$ cat src/rtl/key_event_debounce.sv
// key_event_debounce
//   Synchronizes and debounces an active-low key bank. Each debounced
//   transition becomes a press/release event, delivered through a one-entry
//   valid/ready output register.
//
// Ports
//   clk_i        system clock (only clock)
//   reset_i      synchronous, active-high reset
//   key_i        raw asynchronous keys, active-low (0 = pressed)
//   key_db_o     debounced key level, active-low
//   evt_valid_o  event presented
//   evt_code_o   index of the key that changed
//   evt_press_o  1 = press (1->0), 0 = release
//   evt_ready_i  consumer accepts the presented event
module key_event_debounce #(
  parameter int unsigned N_KEYS = 8,
  parameter int unsigned CW     = 3,
  parameter int unsigned DIV    = 2000,
  parameter int unsigned STABLE = 4
) (
  input  logic              clk_i,
  input  logic              reset_i,
  input  logic [N_KEYS-1:0] key_i,
  output logic [N_KEYS-1:0] key_db_o,
  output logic              evt_valid_o,
  output logic [CW-1:0]     evt_code_o,
  output logic              evt_press_o,
  input  logic              evt_ready_i
);

  localparam int unsigned TW = (DIV > 1) ? $clog2(DIV) : 1;
  localparam int unsigned SW = $clog2(STABLE) + 1;
  localparam logic [TW-1:0] TickLast = TW'(DIV - 1);
  localparam logic [SW-1:0] ScLast   = SW'(STABLE - 1);

  logic [N_KEYS-1:0] sync1_q, ks_q;
  logic [TW-1:0]     cnt_q, cnt_d;
  logic              tick;

  logic [N_KEYS-1:0][SW-1:0] sc_q, sc_d;
  logic [N_KEYS-1:0]         db_q, db_d;
  logic [N_KEYS-1:0]         chg;
  logic [N_KEYS-1:0]         pend_q, pend_d;

  logic          valid_q, valid_d;
  logic [CW-1:0] code_q, code_d;
  logic          press_q, press_d;

  logic          slot_free;
  logic          found;
  logic [CW-1:0] low_idx;

  // Sample tick: one cycle out of every DIV.
  always_comb begin
    tick  = (cnt_q == TickLast);
    cnt_d = tick ? '0 : cnt_q + TW'(1);
  end

  // Per-key stability counting; a key flips only after STABLE consecutive
  // differing samples, any agreeing sample restarts the count.
  always_comb begin
    sc_d = sc_q;
    db_d = db_q;
    chg  = '0;
    for (int i = 0; i < N_KEYS; i++) begin
      if (tick) begin
        if (ks_q[i] == db_q[i]) begin
          sc_d[i] = '0;
        end else if (sc_q[i] == ScLast) begin
          db_d[i]  = ks_q[i];
          sc_d[i]  = '0;
          chg[i]   = 1'b1;
        end else begin
          sc_d[i] = sc_q[i] + SW'(1);
        end
      end
    end
  end

  // Lowest pending index (descending scan so the lowest hit wins).
  always_comb begin
    found   = 1'b0;
    low_idx = '0;
    for (int i = N_KEYS - 1; i >= 0; i--) begin
      if (pend_q[i]) begin
        found   = 1'b1;
        low_idx = CW'(i);
      end
    end
  end

  // Output slot and pending mask. A second toggle before issue cancels the
  // pending bit; the bit being issued takes only this cycle's change.
  always_comb begin
    slot_free = !valid_q || evt_ready_i;
    valid_d   = valid_q;
    code_d    = code_q;
    press_d   = press_q;
    pend_d    = pend_q ^ chg;
    if (slot_free) begin
      if (found) begin
        valid_d         = 1'b1;
        code_d          = low_idx;
        press_d         = ~db_q[low_idx];
        pend_d[low_idx] = chg[low_idx];
      end else begin
        valid_d = 1'b0;
      end
    end
  end

  always_ff @(posedge clk_i) begin
    if (reset_i) begin
      sync1_q <= '1;
      ks_q    <= '1;
      cnt_q   <= '0;
      sc_q    <= '0;
      db_q    <= '1;
      pend_q  <= '0;
      valid_q <= 1'b0;
      code_q  <= '0;
      press_q <= 1'b0;
    end else begin
      sync1_q <= key_i;
      ks_q    <= sync1_q;
      cnt_q   <= cnt_d;
      sc_q    <= sc_d;
      db_q    <= db_d;
      pend_q  <= pend_d;
      valid_q <= valid_d;
      code_q  <= code_d;
      press_q <= press_d;
    end
  end

  assign key_db_o    = db_q;
  assign evt_valid_o = valid_q;
  assign evt_code_o  = code_q;
  assign evt_press_o = press_q;

endmodule

$ cat config.mk
export PLATFORM = asap7
export DESIGN_NAME = key_event_debounce
export DESIGN_NICKNAME = d
export VERILOG_FILES = /design/src/rtl/key_event_debounce.sv
export SDC_FILE = /design/constraint.sdc
export NUM_CORES = 1
export LEC_CHECK = 0
export BUFFER_PORTS_ARGS = -buffer_cell BUFx2_ASAP7_75t_R
export CAP_MARGIN = 40
export CORE_ASPECT_RATIO = 0.8
export CORE_MARGIN = 1
export CORE_UTILIZATION = 60
export CORNER = BC
export CTS_CLUSTER_SIZE = 12
export DETAILED_ROUTE_END_ITERATION = 7
export PLACE_DENSITY_LB_ADDON = 0.08
export SLEW_MARGIN = 30
export SYNTH_ARGS = -nofsm -noshare
export SYNTH_HDL_FRONTEND = slang
export SYNTH_SLANG_ARGS = --single-unit
$ cat constraint.sdc
# times in ps, capacitances in fF
create_clock -name clk_i -period 275 [get_ports clk_i]
set_input_delay 55 -clock clk_i [delete_from_list [all_inputs] [get_ports clk_i]]
set_output_delay 55 -clock clk_i [all_outputs]
set_load 5 [all_outputs]
* Word-level counts from Yosys, hierarchy flattened
Index checks and enable logic that the tools add are counted.
** Word-level totals
- Input bits :: 11
- Bits in registers :: 72
- Word-level logic and storage cells :: 140
- Output and inout port bits :: 13
** Cells by class
- Bitwise logic cells :: 10
- Mux-type cells :: 66
- Add/sub/neg operators :: 9
- Magnitude comparators :: 2
- Equal/unequal tests :: 17
- Reduce and logical (&&, ||, !) cells :: 13
** Operators with widths (number)
- 2-to-1 mux 3 bit :: 24
- 2-to-1 mux 1 bit :: 36
- adder 3 x 1 -> 3 bit (second input constant) :: 8
- == test 3 x 2 -> 1 bit (second input constant) :: 8
- AND reduction 3 bit :: 8
- 2-to-1 mux 8 bit :: 2
- adder 11 x 1 -> 11 bit (second input constant) :: 1
- == test 11 bit (second input constant) :: 1
- NOT 1 bit :: 9
- bitwise mux 8 bit :: 1
- == test 1 bit :: 8
- bitwise XOR 8 bit :: 1
- binary-select mux 1 bit (select 3 bit) :: 2
- less-than comparator 3 x 4 -> 1 bit (second input constant) :: 1
- demux 1 bit (select 3 bit) :: 1
- >= comparator 3 x 1 -> 1 bit (second input constant) :: 1
- AND reduction 2 bit :: 1
- OR reduction 2 bit :: 1
- logical AND 1 bit :: 1
- zero test 1 bit :: 1
- logical OR 1 bit :: 1

* Longest topological paths before layout
Gate-level depths: netlist of the first run.
- Depth in word-level cells :: 15
- Depth in mapped cells :: 8
- Mapped depth without buffers :: 6

* Worst setup path before layout of the first run
Ideal clock, no wire load.
- Path kind :: register to register
- From :: reg cnt_q[0]
- To :: reg pend_q[6]
- Arrival time :: 224.3 ps
- Slack :: 35.5 ps
- Required time :: 259.8 ps
- Stages on the path, launching flop included :: 9
- Library setup time :: 15.2 ps
- Period minus slack after synthesis :: 239.5 ps
- Buffers on the path :: 2
- Cell sequence :: DFFHQNx1 -> OR4x2 -> OR5x1 -> BUFx6f -> NOR2x2 -> BUFx6f -> AND3x1 -> AO222x2 -> OA211x2
** On the way
- Longest elaborated chain between the ends :: 7
- Elaborated cells between the ends (all ways) :: 15
- Those cells by class :: eq/ne: 1; mux: 13; bitwise: 1
** RTL lines
- start: declaration :: RTL line 37 : logic [TW-1:0] cnt_q, cnt_d;
- start signal: assignment :: RTL line 126 : cnt_q <= cnt_d;
- == test 11 bit (*) :: RTL line 55 : tick = (cnt_q == TickLast);
- 2-to-1 mux 1 bit :: RTL line 66 : if (tick) begin
- binary-select mux 1 bit (select 3 bit) :: RTL line 105 : pend_d[low_idx] = chg[low_idx];
- 2-to-1 mux 1 bit (not written as such) :: RTL line 105
- bitwise mux 8 bit :: RTL line 105
- 2-to-1 mux 8 bit :: RTL line 101 : if (found) begin
- 2-to-1 mux 8 bit (*) :: RTL line 100 : if (slot_free) begin
- end signal: assignment :: RTL line 129 : pend_q <= pend_d;
- end: declaration :: RTL line 43 : logic [N_KEYS-1:0] pend_q, pend_d;
Mark *: on every way between the ends. The rest lies on a longest branch, timed or not. The select of a mux whose other input is x is not followed.
A chain may end at the register's enable or synchronous reset.

* Worst setup path in the final report of the first run
- From :: reg cnt_q[1]
- To :: reg sc_q[22] (netlist bit)
** On the way
- Longest elaborated chain between the ends :: 1
** RTL lines
- == test 11 bit :: RTL line 55
- end signal: assignment :: RTL line 117 : sc_q <= '0;
- end signal: assignment :: RTL line 127 : sc_q <= sc_d;
- end: declaration :: RTL line 40 : logic [N_KEYS-1:0][SW-1:0] sc_q, sc_d;
Every way passes these cells.

==> impl_results.md, run 1 <==
* WL M4 at between 60 and 70 µm
* Crit share post-route at 0.973
* Pre-antenna DRT Iters at 3
* Primary FF master, synth: DFFHQNx1
* Global-route usage over all layers at 0.0899
* Worst Path Required at 309 ps
* RSZ-0062 raised after global routing: false
* R2R Setup Slk at 7 ps
* Hold Path End: sync1_q[4]
* Max VDD drop at about 8.2 mV
* Critical path's slowest cell: OR5x1
* CTS Root Cell: BUFx2
* WHS Path Cells at 2
* R2r worst-path depth at 6
* PD cells at 17900 nW/µm²
* # fillers at between 400 and 500
* Routed WL at between 800 and 900 µm
* # diodes at 0
* Crit path max-delay family: simple AND/OR/NAND/NOR gates
* Layout Utilization at 0.666
* Arrival time of the worst setup path at roughly 300 ps
* CTS buffer count at 9
* Post-synth net total at 400
* Crit Path Max Fanout at 19
* Final WS setup at about 7.5 ps
* Die area at ~130 µm²
* Crit path cell chain: OR4x2, OR5x1, OR2x2, BUFx3, OR4x1, AOI21x1
* WL/cell at approximately 1.8 µm
* Dpl ws at around 17 ps
* Setup TNS Final at 0 ps
* Final clock skew at around 4.4 ps
* Commonest non-fill, non-tap cells in the layout: DFFHQNx1 (72), NAND2x1 (47), INVx1 (41)
* Post_cts resized at 0
* Register area share after synthesis at 0.413
* Setup violations, final at 0
* Worst flop-to-flop path endpoint: sc_q[22]
* Crit path buffers/inverters at 1
* Synth unique cells at 28
* Post-synthesis async set-or-reset flop share at 0
* M2 Wirelength at 372 µm
* Syn-to-layout area delta at 8.83%
* Remaining Overflow, GRT at 0
* Hold Buf Count CTS at 0
* Die height at around 10 µm
* Top-Level Pins at 24
* Max-cap viol count at 0
* Startpoint types: register
* TritonCTS clock tree: built
* Post-Synthesis Cells at 389
* Most common cell after layout, fill and taps aside: DFFHQNx1
* Vias in the first global route at 3069
* Pleak at 36.6 nW
* Max Clk Rate at roughly 3.7 GHz
* Port bufs at 23
* Max Root-Sink Buffers at 2
* Final Wtd Congestion at about 0.55
* Clk pin slew, worst setup/hold paths at around 27 ps
* Number of synthesis warnings at 1
* Worst skew pair latency at 48 ps
* Setup Fix Bufs, Post-CTS at 0
* Via density per instance at around 6.9
* Core ar. at 83.1 µm²
* Clk sinks at 72
* DRC at 0
* Status: completed
* Post-Syn Area at 50.9 µm²
* Syn_area_per_cell at 0.131 µm²
* Worst path max stage delay at about 60 ps
* Routed Antenna Nets at 0
* Slew margin rel. at 0.799
* Share of cells above drive strength 1 at 0.324
* Chip width at approximately 12 µm
* DR vias at about 3.3k
* Largest net degree at the start of global routing at 25
* Final Critical Period at approximately 270 ps
* Row cnt at 30
* Synth Register Bits at roughly 70
* Layout Nets at around 430
* Initial Util at 0.612
* Critical Path End Type: register
* DR iter-0 viols at 73
* Final hold viol count at 0
* Slew Limit Fails at 0
* M3 wire len at between 400 and 500 µm
* Worst hold-check path type: input port to register
* Critical R2R Launch: cnt_q[1]
* Post-DP HPWL at around 640 µm
* Setup CP Type: register to register
* Global-route wire length before repair at 1420 µm
* Slew of the pin with the lowest slew margin at 64.4 ps
* Min-delay src: key_i[4]
* Maximum level of the CTS H-tree at 3
[worst reg2reg max path: stages (launching register included)]
cell and delay (ps):
DFFHQNx1 50, OR4x2 42, OR5x1 61, OR2x2 31, BUFx3 27, OR4x1 33, AOI21x1 10
[report_power, final]
| part | internal [W] | total, W | leakage, nW | switching (W) |
|---|---|---|---|---|
| registers | 0.000425 | 0.000446 | 11.1 | 0.0000209 |
| clock network | 0.000133 | 0.000278 | 1.34 | 0.000145 |
| logic | 0.000119 | 0.000266 | 24.2 | 0.000147 |
| total | 0.000677 | 0.000990 | 36.6 | 0.000313 |
[routing by layer]
| layer | GRT usage | vias to the layer above | share of wire |
|---|---|---|---|
| M1 | - | 1369 | - |
| M2 | 0.209 | 1759 | 0.43 |
| M3 | 0.176 | 157 | 0.47 |
| M4 | 0.0297 | 19 | 0.077 |
| M5 | 0.0220 | 0 | 0.022 |
| M6 | 0 | 0 | 0 |
| M7 | 0 | - | 0 |
[worst max-delay path by stage]
| stage | cells after the start | start | end |
|---|---|---|---|
| finish | 6 | cnt_q[1] | sc_q[22] |
| global route | 6 | cnt_q[1] | sc_q[22] |
| CTS | 6 | cnt_q[1] | sc_q[22] |
| detailed placement | 6 | cnt_q[1] | pend_q[6] |
| global placement | 6 | cnt_q[1] | pend_q[6] |
| floorplan | 8 | cnt_q[0] | pend_q[6] |
[cells by family (layout without fill, tap and decap cells)]
logic type	count (synthesis)	count (layout)	share of synthesized area
compound gates	87	87	0.186
flops	72	72	0.413
simple gates	149	149	0.264
xor+xnor	24	24	0.0757
buf+inv	57	88	0.0619
[through the flow]
step	hold WS, ps	total power (W)	cells	instance area [µm²]
final	18.3	0.000990	480	55.3
after CTS	17.6	0.000991	480	55.3
after global routing	14.5	0.00102	480	55.3
after detailed placement	30.7	0.000725	464	53.6
after floorplan	30.4	0.000692	389	50.9
after global placement	30.5	0.000724	464	53.6
[synth_stat cells, types with 2 or more instances]
cell type,n,share of area
AND2x2,13,0.022
AND3x1,21,0.036
AND4x1,4,0.0080
AO21x1,25,0.043
AO221x1,2,0.0057
AO32x1,2,0.0046
AOI21x1,8,0.018
BUFx2,11,0.016
BUFx3,3,0.0052
BUFx6f,2,0.0057
DFFHQNx1,72,0.41
INVx1,41,0.035
NAND2x1,47,0.081
NOR2x1,15,0.026
OA211x2,23,0.053
OA21x2,10,0.020
OAI21x1,14,0.032
OR2x2,15,0.026
OR3x1,17,0.029
OR4x1,14,0.028
XNOR2x2,14,0.044
XOR2x2,10,0.032
[flip-flops by register name, summed over array words and instances (netlist names)]
signal and cells:
sc_q 24, cnt_q 11, key_db_o 8, ks_q 8
pend_q 8, sync1_q 8, evt_code_o 3, evt_press_o 1
evt_valid_o 1
[layout make-up]
| cell class | count | area (µm²) | share of cell area |
|---|---|---|---|
| clock buffers | 13 | 1.47 | 0.0266 |
| multi-input cells | 260 | 26.7 | 0.483 |
| well taps | 60 | 1.75 | 0.0316 |
| repair buffers | 31 | 2.38 | 0.0429 |
| flip-flops and latches | 72 | 21.0 | 0.379 |
| clock inverters | 3 | 0.248 | 0.00448 |
| inverters | 41 | 1.79 | 0.0324 |
(Power assumes the default switching activity.)
==> run 2: changes to the inputs <==
Settings changed: CORE_UTILIZATION 60 to 50.
==> run 2 against run 1 <==
Effect of this change: sequential share of layout area down 1.1 points; count of clock-buffer cells in the layout up 1; total power up 16%; clock power up 58%.
==> impl_results.md, run 2 (synthesis results as in run 1) <==
* Layout Nets at 427 (+0.23%)
* M2 usage at 0.182 (-0.0269)
* Post-DP HPWL at 665 µm (+3.3%)
* TritonCTS clock tree: built
* Crit share post-route at 0.939 (-0.0335)
* Design Area, Final at 56.9 µm² (+2.9%)
* Combinational Power Share at 0.231 (-0.038)
* Maximum level of the CTS H-tree at 3 (unchanged)
* Worst Path Required at 310 ps (+2 ps)
* RSZ-0062 raised after global routing: false
* PD cells at 20200 nW/µm² (+13%)
* Chip width at 13.3 µm (+8.0%)
* Pre-antenna DRT Iters at 4 (+1)
* Global-route usage over all layers at 0.0778 (-0.0121)
* Routed WL at 904 µm (+3.7%)
* Most common cell after layout, fill and taps aside: DFFHQNx1
* Post_cts resized at 0 (unchanged)
* P_sw at 0.000326 W (+4.1%)
* Core ar. at 100 µm² (+20%)
* Global routing M4 resource utilization at 0.0261 (-0.00358)
* Max Clk Rate at 3.87 GHz (+3.6%)
* Tot Pwr at 0.00115 W (+16%)
* Final hold viol count at 0 (unchanged)
* Max reg flops at 24 (unchanged)
* Max Root-Sink Buffers at 2 (unchanged)
* Row cnt at 33 (+10%)
* DRC at 0 (unchanged)
* Initial Util at 0.508 (-0.104)
* Largest net degree at the start of global routing at 25 (unchanged)
* Crit Path Max Fanout at 12 (-7)
* Global-route wire length before repair at 1450 µm (+1.8%)
* Setup TNS Final at 0 ps (unchanged)
* Clk network pwr share at 0.382 (+0.102)
* Max VDD drop at 15.2 mV (+85%)
* Remaining Overflow, GRT at 0 (unchanged)
* Top-Level Pins at 24 (unchanged)
* Status: completed
* Worst path max stage delay at 58 ps (-2 ps)
* Part of the power in registers at 0.387 (-0.064)
* CTS Root Cell: BUFx4
* Setup CP Type: register to register
* P_int at 0.000826 W (+22%)
* Crit path cell chain: OR4x2, OR5x1, OR2x2, BUFx6f, OR4x1, AOI21x1
* Critical path's slowest cell: OR5x1
* Via density per instance at 6.86 (-0.33%)
* Arrival time of the worst setup path at 294 ps (-7 ps)
* Worst hold-check path type: input port to register
* Pleak at 38.5 nW (+5.0%)
* Register area at 21.0 µm² (unchanged)
* Slew margin rel. at 0.750 (-0.0487)
* Sw Ratio at 0.283 (-0.0331)
* Hold Buf Count CTS at 0 (unchanged)
* Vias in the first global route at 3130 (+2.0%)
* Most Crowded Layer GR: M2
* Final Critical Period at 258 ps (-9.20 ps)
* WL/cell at 1.86 µm (+2.2%)
* Area occupied by multi-input gates at 26.7 µm² (unchanged)
* Largest registers: sc_q: 24 flops, cnt_q: 11 flops
* Port bufs at 23 (unchanged)
* Most flops, register: sc_q
* Commonest non-fill, non-tap cells in the layout: DFFHQNx1 (72), NAND2x1 (47), INVx1 (41)
* Clk sinks at 72 (unchanged)
* Area of placed instances at 54.0 µm² (+0.71%)
* Final Wtd Congestion at 0.526 (-4.5%)
* Die area at 146 µm² (+16%)
* DR vias at 3341 (+1.1%)
* Die height at 11.0 µm (+7.7%)
* Slew Limit Fails at 0 (unchanged)
* Slew of the pin with the lowest slew margin at 79.9 ps (+15.6 ps)
* Critical Path End Type: register
* # diodes at 0 (unchanged)
* Setup violations, final at 0 (unchanged)
* # fillers at 531 (+19%)
* Routed Antenna Nets at 0 (unchanged)
* Final clock skew at 2.75 ps (-1.61 ps)
* Startpoint types: register
* GRT M3 Usage at 0.151 (-0.0257)
* Clk pin slew, worst setup/hold paths at 19 ps (-9 ps)
* Share of cells above drive strength 1 at 0.325 (+0.00161)
* Syn-to-layout area delta at 12.0%
* Setup Fix Bufs, Post-CTS at 0 (unchanged)
* CTS buffer count at 9 (unchanged)
* Worst skew pair latency at 48 ps (about the same)
* Max-cap viol count at 0 (unchanged)
* DR iter-0 viols at 78 (+6.8%)
[run 2: changes by cell type in the layout (fill, tap and decap cells not counted), sizes merged]
cell  previous run  this run
BUF             44        46
INV             44        43
[run 2: path summary, 6_finish.rpt]
kind	from	end	slack (ps)	depth (start not counted)
min	key_i[7]	sync1_q[7]	19	2
max	cnt_q[1]	sc_q[10]	17	6
min reg2reg	sync1_q[1]	ks_q[1]	29	1
max reg2reg	cnt_q[1]	sc_q[10]	17	6
[run 2: power by group through the flow]
stage / Combinational (W) / Sequential (W) / Clock [W]
2_1_floorplan: 0.000237 / 0.000456 / 0
3_3_place_gp: 0.000264 / 0.000462 / 0
3_5_place_dp: 0.000265 / 0.000461 / 0
4_1_cts: 0.000266 / 0.000446 / 0.000442
5_1_grt: 0.000277 / 0.000447 / 0.000453
6_report: 0.000266 / 0.000446 / 0.000440
[run 2: metrics by stage]
stage          instances  utilization  setup WS (ps)  hold slack [ps]
3_3_place_gp         471        0.540           26.9             30.6
3_5_place_dp         471        0.540           22.6             30.8
6_report             487        0.569           16.7             19.0
2_1_floorplan        389            -           35.5             30.4
5_1_grt              487        0.569           10.7             16.6
4_1_cts              487        0.569           18.9             18.1
[run 2: routing by layer]
layer / part of all wire / vias up / routed length, µm
M7: 0 / - / 0
M6: 0 / 0 / 0
M5: 0.021 / 0 / 19
M4: 0.065 / 20 / 59
M3: 0.48 / 131 / 430
M2: 0.44 / 1819 / 395
M1: - / 1371 / -
[run 2: critical path, delay by kind of cell, from the launching register on]
family	cells	cell delay [ps]
AO/OA/AOI/OAI	1	9
buffers and inverters	1	23
AND/OR/NAND/NOR	4	162
flip-flops	1	48
[run 2: layout make-up]
class	count	share of cell area
Clock buffer	14	0.0481
Clock inverter	2	0.00333
Inverter	41	0.0315
Multi-Input combinational cell	260	0.469
Sequential cell	72	0.369
Tap cell	66	0.0338
Timing Repair Buffer	32	0.0453
==> run 3: changes to the inputs <==
Settings changed: PLACE_DENSITY from default to 0.73, PLACE_DENSITY_LB_ADDON 0.08 to default.
==> run 3 against run 2 <==
Effect of this change: register-to-register slack improved by 6 ps; worst setup slack improved by 6.4 ps; critical path depth did not move; flip-flop and latch count did not move; sequential power barely moved; combinational power barely moved; utilization fell by 1.1 points; non-clock buffer count fell by 2; maximum frequency rose by 2.5%; wire length fell by 5.1%; first-iteration DRC count rose by 13%; largest cell class unchanged.
==> impl_results.md, run 3 (synthesis results as in run 1) <==
* Sw Ratio at 0.319 (+0.0359)
* CTS Root Cell: BUFx4
* Startpoint types: register
* Share of cells above drive strength 1 at 0.322 (-0.00322)
* Port bufs at 23 (unchanged)
* Chip width at 13.3 µm (unchanged)
* Part of the power in registers at 0.442 (+0.055)
* Setup Fix Bufs, Post-CTS at 0 (unchanged)
* Vias in the first global route at 3030 (-3.2%)
* Final clock skew at 3.29 ps (+0.542 ps)
* Max Root-Sink Buffers at 2 (unchanged)
* Final Critical Period at 252 ps (-6.36 ps)
* Pleak at 36.9 nW (-4.1%)
* Syn-to-layout area delta at 9.81%
* Critical path's slowest cell: OR5x1
* Remaining Overflow, GRT at 0 (unchanged)
* M3 wire len at 400 µm (-7.0%)
* Status: completed
* Setup TNS Final at 0 ps (unchanged)
* Most common cell after layout, fill and taps aside: DFFHQNx1
* Die height at 11.0 µm (unchanged)
* Crit path buffers/inverters at 1 (unchanged)
* RSZ-0062 raised after global routing: false
* Setup violations, final at 0 (unchanged)
* WL/cell at 1.77 µm (-4.7%)
* Die area at 146 µm² (unchanged)
* Clk pin slew, worst setup/hold paths at 18 ps (about the same)
* Max reg flops at 24 (unchanged)
* Row cnt at 33 (unchanged)
* DR iter-0 viols at 88 (+13%)
* Crit Path Max Fanout at 19 (+7)
* DR vias at 3348 (+0.21%)
* # diodes at 0 (unchanged)
* Commonest non-fill, non-tap cells in the layout: DFFHQNx1 (72), NAND2x1 (47), INVx1 (41)
* Largest registers: sc_q: 24 flops, cnt_q: 11 flops
* Post-DP HPWL at 625 µm (-6.0%)
* Clk sinks at 72 (unchanged)
* Post_cts resized at 0 (unchanged)
* Core ar. at 100 µm² (unchanged)
* Slew margin rel. at 0.811 (+0.0605)
* Via density per instance at 6.90 (+0.62%)
* Most flops, register: sc_q
* DRC at 0 (unchanged)
* CTS buffer count at 9 (unchanged)
* Crit path cell chain: OR4x2, OR5x1, OR2x2, BUFx3, OR4x1, AOI21x1
* Routed WL at 858 µm (-5.1%)
* Worst path max stage delay at 56 ps (-2 ps)
* Max Clk Rate at 3.97 GHz (+2.5%)
* Pre-antenna DRT Iters at 4 (unchanged)
* Initial Util at 0.508 (unchanged)
* Setup CP Type: register to register
* PD cells at 18100 nW/µm² (-11%)
* Final hold viol count at 0 (unchanged)
* Final Wtd Congestion at 0.558 (+6.1%)
* P_int at 0.000688 W (-17%)
* Layout Nets at 425 (-0.47%)
* Crit path max-delay family: simple AND/OR/NAND/NOR gates
* Combinational Power Share at 0.264 (+0.033)
* Slew of the pin with the lowest slew margin at 60.6 ps (-19.4 ps)
* Worst skew pair latency at 47 ps (about the same)
* Routed Antenna Nets at 0 (unchanged)
* Top-Level Pins at 24 (unchanged)
* P_sw at 0.000322 W (-1.1%)
* Crit share post-route at 0.916 (-0.0231)
* Global-route usage over all layers at 0.0752 (-0.00263)
* M2 Wirelength at 373 µm (-5.6%)
* Cells after DPL at 469 (-0.42%)
* Max-cap viol count at 0 (unchanged)
* Hold Buf Count CTS at 0 (unchanged)
* TritonCTS clock tree: built
* Finished Layout Cells at 485 (-0.41%)
* Slew Limit Fails at 0 (unchanged)
* WL M4 at 69 µm (+17%)
* Max VDD drop at 10.9 mV (-28%)
* Maximum level of the CTS H-tree at 3 (unchanged)
* Global-route wire length before repair at 1410 µm (-2.5%)
* Arrival time of the worst setup path at 287 ps (-7 ps)
* Hold Slack at 20.0 ps (+1.00 ps)
* Critical Path End Type: register
* Worst Path Required at 310 ps (about the same)
* Worst hold-check path type: input port to register
* Largest net degree at the start of global routing at 32 (+28%)
* Clk network pwr share at 0.294 (-0.088)
==> run 3: changes by cell type in the layout (fill, tap and decap cells not counted), sizes merged <==
| cell | delta |
|---|---|
| INV | +2 |
| BUF | -5 |
| CKINVDC | +1 |
==> run 3: power by group through the flow <==
stage | Clock [W] | Combinational (W) | Sequential, W
after CTS | 0.000299 | 0.000266 | 0.000447
after global placement | 0 | 0.000262 | 0.000461
after floorplan | 0 | 0.000237 | 0.000456
after detailed placement | 0 | 0.000264 | 0.000462
final | 0.000297 | 0.000267 | 0.000447
after global routing | 0.000311 | 0.000278 | 0.000447
==> run 3: final timing paths <==
check             cells after the start       start  slack, ps         end
setup / recovery                      6    cnt_q[1]         23    sc_q[19]
hold / removal                        2    key_i[6]         20  sync1_q[6]
setup reg to reg                      6    cnt_q[1]         23    sc_q[19]
hold reg to reg                       1  sync1_q[0]         28     ks_q[0]
==> run 3: routing by layer <==
metal,share of wire,vias to the layer above,track usage
M7,0,-,0
M1,-,1367,-
M4,0.080,20,0.0283
M6,0,0,0
M3,0.47,151,0.144
M5,0.019,0,0.0204
M2,0.43,1810,0.176
==> run 3: area by class of cell <==
cell class / instances / area [µm²]
Fill cell: 518 / 44.2
Multi-Input combinational cell: 260 / 26.7
Sequential cell: 72 / 21.0
Timing Repair Buffer: 30 / 2.35
Tap cell: 66 / 1.92
Inverter: 41 / 1.79
Clock buffer: 11 / 1.43
Clock inverter: 5 / 0.642
==> run 3: through the flow <==
stage	setup WS, ps	area, µm²	util	power (W)
after floorplan	35.5	50.9	-	0.000692
after global placement	29.5	53.8	0.537	0.000723
after detailed placement	23.3	53.8	0.537	0.000726
after CTS	24.0	55.8	0.558	0.00101
after global routing	17.1	55.8	0.558	0.00104
final	23.0	55.8	0.558	0.00101
